## src/rtl/dmem_write_buffer.sv

```systemverilog
// Posted-write buffer between the core data port and backing data memory.
// Stores are queued in a small circular FIFO and drained in order through a
// two-state request/ack handshake. Loads get data forwarded from the youngest
// matching buffered store; otherwise the backing-memory read data passes through.
module dmem_write_buffer #(
  parameter int unsigned DEPTH = 4
) (
  input  logic                     clk,
  input  logic                     reset,
  input  logic                     memwrite,
  input  logic [31:0]              aluout,
  input  logic [31:0]              writedata,
  output logic [31:0]              readdata,
  output logic                     stall,
  output logic [$clog2(DEPTH):0]   count,
  output logic                     mem_we,
  output logic [31:0]              mem_addr,
  output logic [31:0]              mem_wdata,
  input  logic                     mem_ack,
  output logic [31:0]              mem_raddr,
  input  logic [31:0]              mem_rdata
);

  localparam int unsigned AW = $clog2(DEPTH);
  localparam int unsigned CW = AW + 1;

  typedef enum logic {IDLE, REQ} state_t;

  state_t         state;
  logic [29:0]    tag_q  [DEPTH];
  logic [31:0]    data_q [DEPTH];
  logic [AW-1:0]  head;
  logic [AW-1:0]  tail;
  logic [AW-1:0]  head_next;
  logic [AW-1:0]  fwd_idx;
  logic [CW-1:0]  count_next;
  logic           push;
  logic           pop;

  // Handshake qualifiers: a held store never enters, an ack outside REQ is ignored
  assign stall      = (count == CW'(DEPTH));
  assign push       = memwrite & ~stall;
  assign pop        = (state == REQ) & mem_ack;
  assign count_next = count + CW'(push) - CW'(pop);
  assign head_next  = head + AW'(1);
  assign mem_raddr  = aluout & 32'hFFFF_FFFC;

  // Entry storage; contents are don't-care until pushed, so no reset
  always_ff @(posedge clk) begin
    if (push) begin
      tag_q[tail]  <= aluout[31:2];
      data_q[tail] <= writedata;
    end
  end

  // Pointers, occupancy and drain FSM with registered memory-side outputs
  always_ff @(posedge clk or posedge reset) begin
    if (reset) begin
      state     <= IDLE;
      head      <= '0;
      tail      <= '0;
      count     <= '0;
      mem_we    <= 1'b0;
      mem_addr  <= '0;
      mem_wdata <= '0;
    end else begin
      count <= count_next;
      if (push) tail <= tail + AW'(1);
      if (pop)  head <= head_next;
      case (state)
        IDLE: begin
          if (count != '0) begin
            state     <= REQ;
            mem_we    <= 1'b1;
            mem_addr  <= {tag_q[head], 2'b00};
            mem_wdata <= data_q[head];
          end
        end
        REQ: begin
          if (pop) begin
            if (count_next == '0) begin
              state     <= IDLE;
              mem_we    <= 1'b0;
              mem_addr  <= '0;
              mem_wdata <= '0;
            end else if (count == CW'(1)) begin
              // Only the store being pushed this edge remains: take it from the inputs
              mem_addr  <= {aluout[31:2], 2'b00};
              mem_wdata <= writedata;
            end else begin
              mem_addr  <= {tag_q[head_next], 2'b00};
              mem_wdata <= data_q[head_next];
            end
          end
        end
        default: begin
          state  <= IDLE;
          mem_we <= 1'b0;
        end
      endcase
    end
  end

  // Load forwarding: scan oldest to youngest so the youngest match wins
  always_comb begin
    readdata = mem_rdata;
    fwd_idx  = head;
    for (int i = 0; i < int'(DEPTH); i++) begin
      fwd_idx = head + AW'(i);
      if ((CW'(i) < count) && (tag_q[fwd_idx] == aluout[31:2])) begin
        readdata = data_q[fwd_idx];
      end
    end
  end

endmodule

```

## config.mk

```make
export PLATFORM = asap7
export DESIGN_NAME = dmem_write_buffer
export DESIGN_NICKNAME = d
export VERILOG_FILES = /design/src/rtl/dmem_write_buffer.sv
export SDC_FILE = /design/constraint.sdc
export NUM_CORES = 1
export LEC_CHECK = 0
export BUFFER_PORTS_ARGS = -buffer_cell BUFx2_ASAP7_75t_R
export CORE_UTILIZATION = 60
export CORNER = BC
export CTS_CLUSTER_SIZE = 14
export DETAILED_ROUTE_END_ITERATION = 12
export PLACE_DENSITY = 0.91
export SYNTH_ARGS = -nofsm -noshare
export SYNTH_HDL_FRONTEND = slang
export SYNTH_SLANG_ARGS = --single-unit
```

## constraint.sdc

```tcl
# times in ps, capacitances in fF
create_clock -name clk -period 830 [get_ports clk]
set_input_delay 41.5 -clock clk [delete_from_list [all_inputs] [get_ports clk]]
set_output_delay 41.5 -clock clk [all_outputs]
set_load 2 [all_outputs]
```

=== Word-level counts from Yosys, hierarchy flattened ===
Memories as Yosys holds them, arrays and structs flattened.
Index checks and enable logic that the tools add are counted.
W data, S select, Z words.

* Register bits after elaboration: 73
* Memory bits (writable): 248
* Bits of input ports: 100
* Word-level logic and storage cells: 64
* Memories kept: 2

* Add/sub/neg operators: 6
* Order comparisons: 4
* Eq/ne operators: 9
* Multiplexer cells: 24
* Bitwise operators: 4
* Reductions and logical operators: 8

{| class="wikitable"
|+ Memories
! memory !! depth !! bits a word !! rd ports !! clocked after memory_dff !! wr ports !! line !! text
|-
| data_q || 4 || 32 || 4 || 0 || 1 || 31 || <nowiki>logic [31:0] data_q [DEPTH];</nowiki>
|-
| tag_q || 4 || 30 || 4 || 0 || 1 || 30 || <nowiki>logic [29:0] tag_q [DEPTH];</nowiki>
|}

{| class="wikitable"
|+ Operator list
! kind !! number
|-
| $mux W32 || 12
|-
| $pmux W32 S2 || 2
|-
| $eq A30 B30 Y1 || 4
|-
| $mux W1 || 8
|-
| $lt A1 B3 Y1 const A || 2
|-
| $lt A2 B3 Y1 const A || 2
|-
| $add A2 B1 Y2 const B || 2
|-
| $add A2 B2 Y2 const B || 2
|-
| $logic_and A1 B1 Y1 || 4
|-
| $ne A2 B1 Y1 const B || 2
|-
| $pmux W1 S2 || 2
|-
| $add A3 B1 Y3 || 1
|-
| $eq A3 B1 Y1 const B || 1
|-
| $eq A3 B3 Y1 const B || 1
|-
| $logic_not A3 Y1 || 1
|-
| $reduce_and A3 Y1 || 1
|-
| $reduce_bool A3 Y1 || 1
|-
| $sub A3 B1 Y3 || 1
|-
| $and A1 B1 Y1 || 2
|-
| $ne A2 B2 Y1 const B || 1
|-
| $not A1 Y1 || 2
|-
| $reduce_and A2 Y1 || 1
|}

=== Longest topological paths before layout ===
Gate-level depths: netlist of the first run.

* Depth after elaboration: 9
* Gate-level depth with buffers: 13
* Mapped depth without buffers: 11

=== Least setup slack after synthesis of the first run ===
No wires, ideal clock.

* Path kind: register -> output
* Start: register head[0]
* End: output port readdata[30]
* Data arrival time: 327.8 ps
* Required time: 788.5 ps
* Path slack: 460.7 ps
* Stages on the path, launching flop included: 13
* Path buffers: 4
* Cells stage by stage: DFFASRHQNx1 > BUFx6f > BUFx3 > BUFx2 > OA211x2 > AO21x1 > AO222x2 > OR4x1 > NOR3x1 > BUFx2 > AND3x1 > AO21x1 > AO221x1

* Word-level cells in the longest chain between the ends: 7
* Elaborated cells between the ends (all ways): 17

{| class="wikitable"
|+ Ends and longest elaborated chain
! item !! line !! text
|-
| start: declaration || 32 || <nowiki>logic [AW-1:0] head;</nowiki>
|-
| start signal: assignment || 69 || <nowiki>if (pop) head <= head_next;</nowiki>
|-
| $add A2 B1 Y2 or $mem_v2 Z4 W30 (tied branches) || - ||
|-
| $mem_v2 Z4 W30 or $eq A30 B30 Y1 (tied branches) || - ||
|-
| $eq A30 B30 Y1 or $logic_and A1 B1 Y1 (tied branches) || 110 || <nowiki>if ((CW'(i) < count) && (tag_q[fwd_idx] == aluout[31:2])) begin</nowiki>
|-
| $logic_and A1 B1 Y1 or $mux W32 (tied branches) || 110 ||
|-
| $mux W32 (2 in a row) || 110 ||
|-
| $mux W32 * || 110 ||
|-
| end: declaration || 13 || <nowiki>output logic [31:0] readdata,</nowiki>
|}

Mark *: on every way between the ends. The rest lies on a longest branch, timed or not.

=== Worst setup path after layout of the first run ===
* Start: register head[0]
* End: output port readdata[1]

Same word-level chain as after synthesis.

==> impl_summary.log, run 1 <==
[metrics] result of the run: finished, violations left
[metrics] violated checks: slew limit
[metrics] power density cells: 15200 nW/µm²
[metrics] Yosys top cell area share: 0.184
[metrics] ant diodes: 0
[metrics] Total Routing Usage GR: 0.155
[metrics] Final Wtd Congestion: 0.721
[metrics] final number of max-transition violations: 23
[metrics] remaining antenna violation count: 0
[metrics] mean cell area of the mapped netlist: 0.113 µm²
[metrics] first drt pass iteration count: 5
[metrics] leakage power total: 250 nW
[metrics] horizontal die dimension: 27.6 µm
[metrics] wire length the detailed router placed on M2: 3060 µm
[metrics] Critical Path Start Type: flip-flop
[metrics] number of design-rule violations left by the first detailed-router iteration: 1021
[metrics] wirelength, routed: 10300 µm
[metrics] CTS H-Tree Depth: 1
[metrics] worst-case clock buffer depth: 3
[metrics] cell taking the most area after synthesis: DFFHQNx1
[metrics] placed inst area: 397 µm²
[metrics] number of global-route vias before repair: 28674
[metrics] Die ar.: 761 µm²
[metrics] CORE AREA: 648 µm²
[metrics] global-route wire length before repair: 15300 µm
[metrics] commonest cells in the netlist: 549 x AO21x1, 339 x NOR2x1, 318 x BUFx2
[metrics] # IOs: 233
[metrics] TritonCTS clock tree: built
[metrics] placed wire-length estimate after detailed placement: 6760 µm
[metrics] arrival time of data at the critical path endpoint: 665 ps
[metrics] initial cell density of the core: 0.606
[metrics] clock insertion delay at the later pin of the skew report: 79 ps
[metrics] PortBufs: 226
[metrics] signed area change from the synthesized netlist to the final layout: 5.31%
[metrics] class of the worst hold path: in -> reg
[metrics] detailed-route DRC error count: 0
[metrics] number of buffers inserted during clock tree synthesis: 26
[metrics] total of flip-flops plus latches after synthesis: 319
[metrics] endpoint required time on the critical path: 789 ps
[metrics] total setup violations reported at the end of the flow: 0
[metrics] warning count from the yosys run: 1
[metrics] number of clock sinks: 319
[metrics] number of nets in the layout: 3683
[metrics] time the final worst path needs with I/O delays and setup: 707 ps
[metrics] share of cells above drive strength 1: 0.343
[metrics] vias per cell: 8.58
[metrics] Total Power: 6.31 mW
[metrics] Worst path slowest cell: OR3x1
[metrics] type of the worst setup path: reg -> out
[metrics] largest fanout on the critical path: 375
[metrics] floorplan row count: 94
[metrics] crit-path max cell delay: 96 ps
[metrics] post-cts resize count: 0
[metrics] tightest hold margin: 2.84 ps
[metrics] transition at the pin with the smallest max-transition slack: 333 ps
[metrics] uppermost layer routed: M7
[metrics] Synth Flop Type: DFFHQNx1
[metrics] cell area after synthesis: 393 µm²
[metrics] setup TNS: 0 ps
[metrics] setup repair after global routing missed its margin: false
[metrics] VDD IR-drop max: 0.00723 V
[metrics] part of the Yosys area used for sequential elements: 0.253
[metrics] height of the die: 27.6 µm
[metrics] category of the worst setup path capture point: primary output
[metrics] cell repeated most along the worst path: OR3x1
[metrics] remaining global-route overflow: 0
[metrics] per-cell routed wire length: 2.67 µm
[metrics] f_max: 1.42 GHz
[metrics] total via count after detailed routing: 32884
[metrics] final worst slack: 123 ps
[metrics] M4 WL post-DR: 1760 µm
[metrics] worst clock skew: 7.75 ps
[metrics] period utilisation layout: 0.851
[metrics] most used standard cell by instance count after synthesis: AO21x1
[metrics] max-capacitance violation count: 0
[metrics] crit path cell chain: BUFx24 > AND2x2 > AO21x1 > AND2x2 > OR4x1 > OR4x1 > OR3x1 > OR3x1 > AO21x1 > OR3x1 > BUFx2
[metrics] M3 wire len: 4980 µm
[metrics] hold violation count in the final report: 0
[metrics] worst setup slack before clock tree synthesis: 213 ps
[metrics] clock root buffer master: BUFx8
[metrics] relative slew slack: -0.0391
[metrics] Unique masters post-synth: 42
[metrics] Synth async-reset ratio: 0.223
[metrics] Synth Instances: 3477
[metrics] CTS clk-pin slew, worst paths: 12 ps
[metrics] final std cell area, no fill: 414 µm²
[metrics] largest net degree at the start of global routing: 376
[metrics] dominant cells by area after synthesis: DFFHQNx1 18%, AO21x1 12%, NOR2x1 7.5%
report_power, final:
group	total (mW)	switching [mW]	leakage (nW)	internal, mW
clock network	0.535	0.230	9.04	0.305
logic	4.34	2.15	194	2.19
registers	1.43	0.301	47.2	1.13
total	6.31	2.68	250	3.62
cells by family (layout without fill, tap and decap cells):
| kind of cell | count (synthesis) | count (layout) | share of synthesized area |
|---|---|---|---|
| DFF | 319 | 319 | 0.253 |
| AOI/OAI and AO/OA | 1268 | 1268 | 0.342 |
| other | 2 | 75 | 0.000223 |
| buffers and inverters | 619 | 666 | 0.0961 |
| xor gates and xnor gates | 85 | 85 | 0.0347 |
| adders and majority gates | 1 | 1 | 0.000520 |
| and+or+nand+nor | 1183 | 1183 | 0.274 |
layout by cell type (no fill, tap or decap), drive strengths merged, types with 71 or more instances in the layout:
master,count
TIEHI,71
NAND2,225
AO21,549
INV,276
OA21,189
NOR2,339
XNOR2,78
AND3,90
DFFASRHQN,71
DFFHQN,248
AND2,268
AOI21,91
BUF,389
OA211,237
per-layer routing:
| layer | track usage | vias up |
|---|---|---|
| M7 | 0.00358 | - |
| M6 | 0.00292 | 6 |
| M5 | 0.0364 | 34 |
| M4 | 0.0475 | 412 |
| M3 | 0.324 | 2936 |
| M2 | 0.341 | 17297 |
| M1 | - | 12199 |
flip-flops by register name (all words and copies together), names as in the netlist:
signal     count
data_q       128
tag_q        120
mem_wdata     32
mem_addr      30
count          3
head           2
tail           2
mem_we         1
state          1
repair_timing:
action	4_1_cts	5_1_grt
setup buffers	0	0
setup endpoints to repair	0	0
hold endpoints to repair	235	0
hold buffers	97	0
metrics by stage:
step | cells | util
final | 3833 | 0.638
after global placement | 3693 | 0.613
after floorplan | 3550 | -
after detailed placement | 3693 | 0.613
after CTS | 3833 | 0.638
after global routing | 3833 | 0.638
final cells by class:
class                   count  area [µm²]
repair buffers            347        26.1
tie cells                  75        3.28
flip-flops and latches    319        99.2
clock inverters             1       0.379
clock buffers              42        9.23
fillers                  3313         234
inverters                 276        12.2
well taps                 236        6.88
multi-input cells        2537         257
worst max-delay path, delay by kind of cell, from the launching register on:
kind | cells | cell delay [ps]
and+or+nand+nor | 7 | 290
AOI/OAI and AO/OA | 2 | 70
buffers and inverters | 2 | 63
DFF | 1 | 57
worst paths after layout:
kind	startpoint	to	slack, ps	cells past startpoint
setup / recovery	head[0]	readdata[1]	123	11
hold / removal	aluout[21]	tag_q[3][19]	3	2
setup reg to reg	state	mem_addr[26]	271	11
hold reg to reg	mem_we	mem_we	45	3
max in group asynchronous	reset	mem_wdata[5]	765	3
min in group asynchronous	reset	mem_wdata[26]	12	3
Note: power is estimated with default switching activity, not from simulation.
==> run 2, diff against run 1 <==
CTS_BUF_LIST = BUFx8_ASAP7_75t_R   (was default)
clock period = 670 ps   (was 830 ps; I/O delays follow)
==> run 2 against run 1 <==
The flow now finishes without violations; setup slack got worse by 92 ps; largest power group unchanged; via count rose by 0.17%; wire length rose by 1.0%; register-to-register slack got worse by 26 ps; clock power rose by 18%; sequential share of layout area fell by 0.089 points; count of clock-buffer cells in the layout rose by 9; critical path depth did not move; cell area rose by 0.37%; clock skew fell by 1.3 ps; die area did not move; critical endpoint is now readdata[0]; combinational power rose by 24%.
==> impl_summary.log, run 2 (same netlist as run 1, synthesis figures left out) <==
[metrics] remaining global-route overflow: 0
[metrics] final core utilization: 0.641
[metrics] Gate power share: 0.692
[metrics] worst setup path startpoint: head[0]
[metrics] time the final worst path needs with I/O delays and setup: 639 ps
[metrics] number of fill cells in the layout: 3303
[metrics] max-capacitance violation count: 0
[metrics] horizontal die dimension: 27.6 µm
[metrics] global-route track usage on M3: 0.324
[metrics] number of instances on the worst hold path: 2
[metrics] number of buffers added for setup after CTS: 0
[metrics] final number of max-transition violations: 0
[metrics] remaining antenna violation count: 0
[metrics] height of the die: 27.6 µm
[metrics] power density cells: 18800 nW/µm²
[metrics] post-cts resize count: 0
[metrics] initial cell density of the core: 0.606
[metrics] worst setup slack before clock tree synthesis: 125 ps
[metrics] f_max: 1.57 GHz
[metrics] period utilisation layout: 0.953
[metrics] first drt pass iteration count: 5
[metrics] PortBufs: 226
[metrics] clock insertion delay at the later pin of the skew report: 68 ps
[metrics] relative slew slack: 0.180
[metrics] final worst slack: 31.3 ps
[metrics] transition at the pin with the smallest max-transition slack: 262 ps
[metrics] per-cell routed wire length: 2.68 µm
[metrics] register with the most flip-flops: data_q
[metrics] CORE AREA: 648 µm²
[metrics] max reg flops: 128
[metrics] worst clock skew: 6.46 ps
[metrics] endpoint required time on the critical path: 637 ps
[metrics] worst r2r path cells: 11
[metrics] floorplan row count: 94
[metrics] largest fanout on the critical path: 187
[metrics] class of the worst hold path: in -> reg
[metrics] VDD IR-drop max: 0.00714 V
[metrics] result of the run: finished clean
[metrics] Total Routing Usage GR: 0.157
[metrics] largest net degree at the start of global routing: 188
[metrics] # IOs: 233
[metrics] internal power contribution: 4.46 mW
[metrics] Final Wtd Congestion: 0.692
[metrics] Critical Path Start Type: flip-flop
[metrics] origin of the critical flop-to-flop path: count[1]
[metrics] ant diodes: 0
[metrics] clock network power share: 0.081
[metrics] switching component of the power: 3.33 mW
[metrics] signed area change from the synthesized netlist to the final layout: 5.71%
[metrics] most common library cell in the layout ignoring fill and taps: AO21x1
[metrics] TritonCTS clock tree: built
[metrics] sequential power share: 0.227
[metrics] top flop regs: data_q (128), tag_q (120), mem_wdata (32)
[metrics] number of global-route vias before repair: 28734
[metrics] number of design-rule violations left by the first detailed-router iteration: 1085
[metrics] Die ar.: 761 µm²
[metrics] Total Power: 7.79 mW
[metrics] number of clock sinks: 319
[metrics] M2 GRT Util: 0.346
[metrics] global-route wire length before repair: 15400 µm
[metrics] Hold Buf Count CTS: 90
[metrics] category of the worst setup path capture point: primary output
[metrics] M4 track demand over resource: 0.0522
[metrics] setup TNS: 0 ps
[metrics] number of nets in the layout: 3703
[metrics] number of buffers inserted during clock tree synthesis: 39
[metrics] arrival time of data at the critical path endpoint: 605 ps
[metrics] detailed-route DRC error count: 0
[metrics] layer carrying the most global-route usage: M2
[metrics] highest-count cells in the layout ignoring fill and taps: 549 x AO21x1, 339 x NOR2x1, 316 x BUFx2
[metrics] CTS clk-pin slew, worst paths: 12 ps
[metrics] hold violation count in the final report: 0
[metrics] startpoint of the lowest-slack hold path: aluout[22]
[metrics] total via count after detailed routing: 32941
[metrics] placed wire-length estimate after detailed placement: 6920 µm
[metrics] worst-case clock buffer depth: 3
[metrics] leakage power total: 251 nW
[metrics] CTS H-Tree Depth: 2
[metrics] vias per cell: 8.52
[metrics] setup repair after global routing missed its margin: false
[metrics] proportion of total power due to net switching: 0.428
[metrics] clock root buffer master: BUFx8
[metrics] total setup violations reported at the end of the flow: 0
[metrics] type of the worst setup path: reg -> out
[metrics] share of cells above drive strength 1: 0.347
[metrics] wirelength, routed: 10400 µm
## run 2: changes by cell type in the layout (fill, tap and decap cells not counted), sizes merged
cell / previous run / this run
BUF: 389 / 405
CKINVDC: 1 / 0
INV: 276 / 295
## run 2: per-layer routing
| metal | wire [µm] | share of wire | vias to the layer above |
|---|---|---|---|
| M1 | - | - | 12253 |
| M2 | 2990 | 0.29 | 17088 |
| M3 | 4950 | 0.48 | 3092 |
| M4 | 1880 | 0.18 | 476 |
| M5 | 499 | 0.048 | 32 |
| M6 | 28 | 0.0027 | 0 |
| M7 | 0 | 0 | - |
## run 2: path summary, 6_finish.rpt
path                                       to  slack [ps]
worst max-delay path              readdata[0]          31
worst min-delay path             tag_q[2][20]           2
worst max register to register   mem_wdata[2]         245
worst min register to register         mem_we          46
max in group asynchronous        mem_wdata[3]         607
min in group asynchronous       mem_wdata[26]          16
## run 2: layout make-up
type	instances	area [µm²]	area share
Multi-Input combinational cell	2537	257	0.618
Sequential cell	319	99.2	0.239
Timing Repair Buffer	354	27.2	0.0654
Inverter	276	12.2	0.0293
Clock buffer	51	8.92	0.0215
Tap cell	236	6.88	0.0166
Tie cell	75	3.28	0.00790
Clock inverter	19	1.17	0.00281
## run 2: worst max-delay path: stages (launching register included)
cell and delay, ps:
DFFASRHQNx1 57, BUFx24 33, AND2x2 52, AO21x1 28
XNOR2x2 27, AO221x1 26, AOI211x1 11, AND5x1 86
OA211x2 65, AO21x1 16, OR3x1 23, BUFx2 17
## run 2: stage by stage
stage	hold slack (ps)	instance area [µm²]	cells
finish	2.47	415	3867
global route	1.38	415	3867
CTS	0.0754	415	3867
detailed placement	45.2	399	3707
global placement	44.2	399	3707
floorplan	37.1	396	3550
## run 2: power groups by stage
stage                     sequential, mW  combinational (mW)  clock [mW]
final                               1.77                5.39       0.632
after global routing                1.79                5.53       0.655
after CTS                           1.76                5.26       0.631
after detailed placement            1.78                5.24           0
after global placement              1.78                5.17           0
after floorplan                     1.74                4.71           0
==> run 3, diff against run 2 <==
PLACE_DENSITY = 0.88   (was 0.91)
==> run 3 against run 2 <==
The flow now finishes with violations (slew limit); largest power group unchanged; sequential share of layout area is essentially flat; sequential power about the same; via count grew 0.62%; critical endpoint is now readdata[30]; global-route usage shrank 0.084 points.
==> impl_summary.log, run 3 (same netlist as run 1, synthesis figures left out) <==
[metrics] result of the run: finished, violations left
[metrics] violated checks: slew limit
[metrics] relative slew slack: -0.175
[metrics] top flop regs: data_q (128), tag_q (120), mem_wdata (32)
[metrics] number of buffers inserted during clock tree synthesis: 39
[metrics] Worst path slowest cell: AND5x1
[metrics] number of nets in the layout: 3705
[metrics] reg-to-reg critical path endpoint: mem_addr[23]
[metrics] crit-path max cell delay: 105 ps
[metrics] origin of the critical flop-to-flop path: state
[metrics] share of cells above drive strength 1: 0.347
[metrics] ant diodes: 0
[metrics] initial cell density of the core: 0.606
[metrics] Die ar.: 761 µm²
[metrics] number of clock sinks: 319
[metrics] VDD IR-drop max: 0.00803 V
[metrics] period utilisation layout: 0.994
[metrics] horizontal die dimension: 27.6 µm
[metrics] max reg flops: 128
[metrics] Total Routing Usage GR: 0.157
[metrics] final core utilization: 0.640
[metrics] final std cell area, no fill: 415 µm²
[metrics] type of the worst setup path: reg -> out
[metrics] CTS H-Tree Depth: 2
[metrics] final number of max-transition violations: 85
[metrics] class of the worst hold path: in -> reg
[metrics] M2 GRT Util: 0.341
[metrics] number of buffers added for setup after CTS: 0
[metrics] placed wire-length estimate after detailed placement: 6980 µm
[metrics] transition at the pin with the smallest max-transition slack: 376 ps
[metrics] per-cell routed wire length: 2.67 µm
[metrics] number of buffers and inverters on the critical path: 2
[metrics] highest-count cells in the layout ignoring fill and taps: 549 x AO21x1, 339 x NOR2x1, 320 x BUFx2
[metrics] remaining global-route overflow: 0
[metrics] floorplan row count: 94
[metrics] max-capacitance violation count: 0
[metrics] f_max: 1.50 GHz
[metrics] post-cts resize count: 0
[metrics] setup TNS: 0 ps
[metrics] category of the worst setup path capture point: primary output
[metrics] wirelength, routed: 10400 µm
[metrics] CORE AREA: 648 µm²
[metrics] time the final worst path needs with I/O delays and setup: 666 ps
[metrics] height of the die: 27.6 µm
[metrics] leakage power total: 250 nW
[metrics] cell family contributing the most delay on the critical path: compound AO/OA/AOI/OAI gates
[metrics] CTS clk-pin slew, worst paths: 13 ps
[metrics] # IOs: 233
[metrics] worst r2r path cells: 12
[metrics] register with the most flip-flops: data_q
[metrics] largest fanout on the critical path: 127
[metrics] most common library cell in the layout ignoring fill and taps: AO21x1
[metrics] placed inst area: 398 µm²
[metrics] signed area change from the synthesized netlist to the final layout: 5.58%
[metrics] number of global-route vias before repair: 28594
[metrics] total setup violations reported at the end of the flow: 0
[metrics] total via count after detailed routing: 33144
[metrics] worst setup slack before clock tree synthesis: 170 ps
[metrics] final worst slack: 4.26 ps
[metrics] clock root buffer master: BUFx8
[metrics] PortBufs: 226
[metrics] global-route track usage on M3: 0.324
[metrics] M4 track demand over resource: 0.0496
[metrics] worst clock skew: 5.02 ps
[metrics] startpoint of the lowest-slack hold path: aluout[22]
[metrics] hold violation count in the final report: 0
[metrics] layer carrying the most global-route usage: M2
[metrics] remaining antenna violation count: 0
[metrics] power density cells: 18700 nW/µm²
[metrics] crit path cell chain: BUFx6f > OA211x2 > OR3x1 > AO221x1 > AOI211x1 > AND5x1 > AO32x1 > NOR2x1 > AO221x1 > BUFx2
[metrics] number of design-rule violations left by the first detailed-router iteration: 1028
[metrics] endpoint with the worst hold slack: tag_q[3][20]
[metrics] cell repeated most along the worst path: AO221x1
[metrics] clock insertion delay at the later pin of the skew report: 67 ps
[metrics] Critical Path Start Type: flip-flop
[metrics] setup repair after global routing missed its margin: false
[metrics] worst-case clock buffer depth: 3
[metrics] endpoint required time on the critical path: 637 ps
[metrics] arrival time of data at the critical path endpoint: 632 ps
[metrics] first drt pass iteration count: 5
[metrics] global-route wire length before repair: 15300 µm
[metrics] TritonCTS clock tree: built
[metrics] vias per cell: 8.56
[metrics] internal reg-to-reg setup slack: 194 ps
[metrics] detailed-route DRC error count: 0
[metrics] largest net degree at the start of global routing: 143
[metrics] Final Wtd Congestion: 0.724
[metrics] number of instances on the worst hold path: 2
## run 3: changes by cell type in the layout (fill, tap and decap cells not counted), moves of 2 or more
| cell | before | now |
|---|---|---|
| INVx1 | 280 | 284 |
| BUFx3 | 29 | 25 |
| BUFx6f | 8 | 11 |
| INVx2 | 7 | 10 |
| BUFx8 | 51 | 47 |
| INVx3 | 5 | 3 |
| INVx4 | 1 | 3 |
| BUFx2 | 316 | 320 |
## run 3: worst max path at each step
stage / startpoint / endpoint / depth (start not counted)
after floorplan: head[0] / readdata[30] / 12
after global placement: head[0] / readdata[1] / 11
after detailed placement: head[0] / readdata[1] / 11
after CTS: head[0] / readdata[1] / 11
after global routing: head[1] / readdata[1] / 10
final: head[1] / readdata[30] / 10
## run 3: cell type report
class                   instances  area (µm²)
well taps                     236        6.88
multi-input cells            2537         257
clock buffers                  47        8.22
clock inverters                25        1.44
repair buffers                356        27.1
tie cells                      75        3.28
flip-flops and latches        319        99.2
fillers                      3388         233
inverters                     276        12.2
## run 3: worst reg2reg max path, delay by kind of cell, from the launching register on
kind	cells	stage delay, ps
buffers and inverters	4	175
AO/OA/AOI/OAI	3	132
AND/OR/NAND/NOR	2	54
XOR/XNOR	2	48
flip-flops	1	40
adder cells (fa/ha/maj)	1	14
## run 3: power by group
group          internal [mW]  switching [mW]
Sequential              1.40           0.364
Combinational           2.71            2.68
Clock                  0.328           0.283
## run 3: metrics by stage
stage | power [mW] | std cells | hold WS, ps
6_report | 7.76 | 3871 | 3.17
2_1_floorplan | 6.45 | 3550 | 37.1
3_3_place_gp | 6.95 | 3705 | 44.3
3_5_place_dp | 7.01 | 3705 | 44.5
4_1_cts | 7.62 | 3871 | 0.146
5_1_grt | 7.93 | 3871 | 2.33
## run 3: layer usage
| metal | wire [µm] | share of wire |
|---|---|---|
| M7 | 25 | 0.0024 |
| M5 | 507 | 0.049 |
| M4 | 1820 | 0.18 |
| M3 | 4960 | 0.48 |
| M6 | 12 | 0.0012 |
| M2 | 3030 | 0.29 |
## run 3: what timing repair did
action | 4_1_cts | 5_1_grt
endpoints found under the setup margin | 0 | 0
endpoints found under the hold margin | 253 | 0
hold buffers | 94 | 0
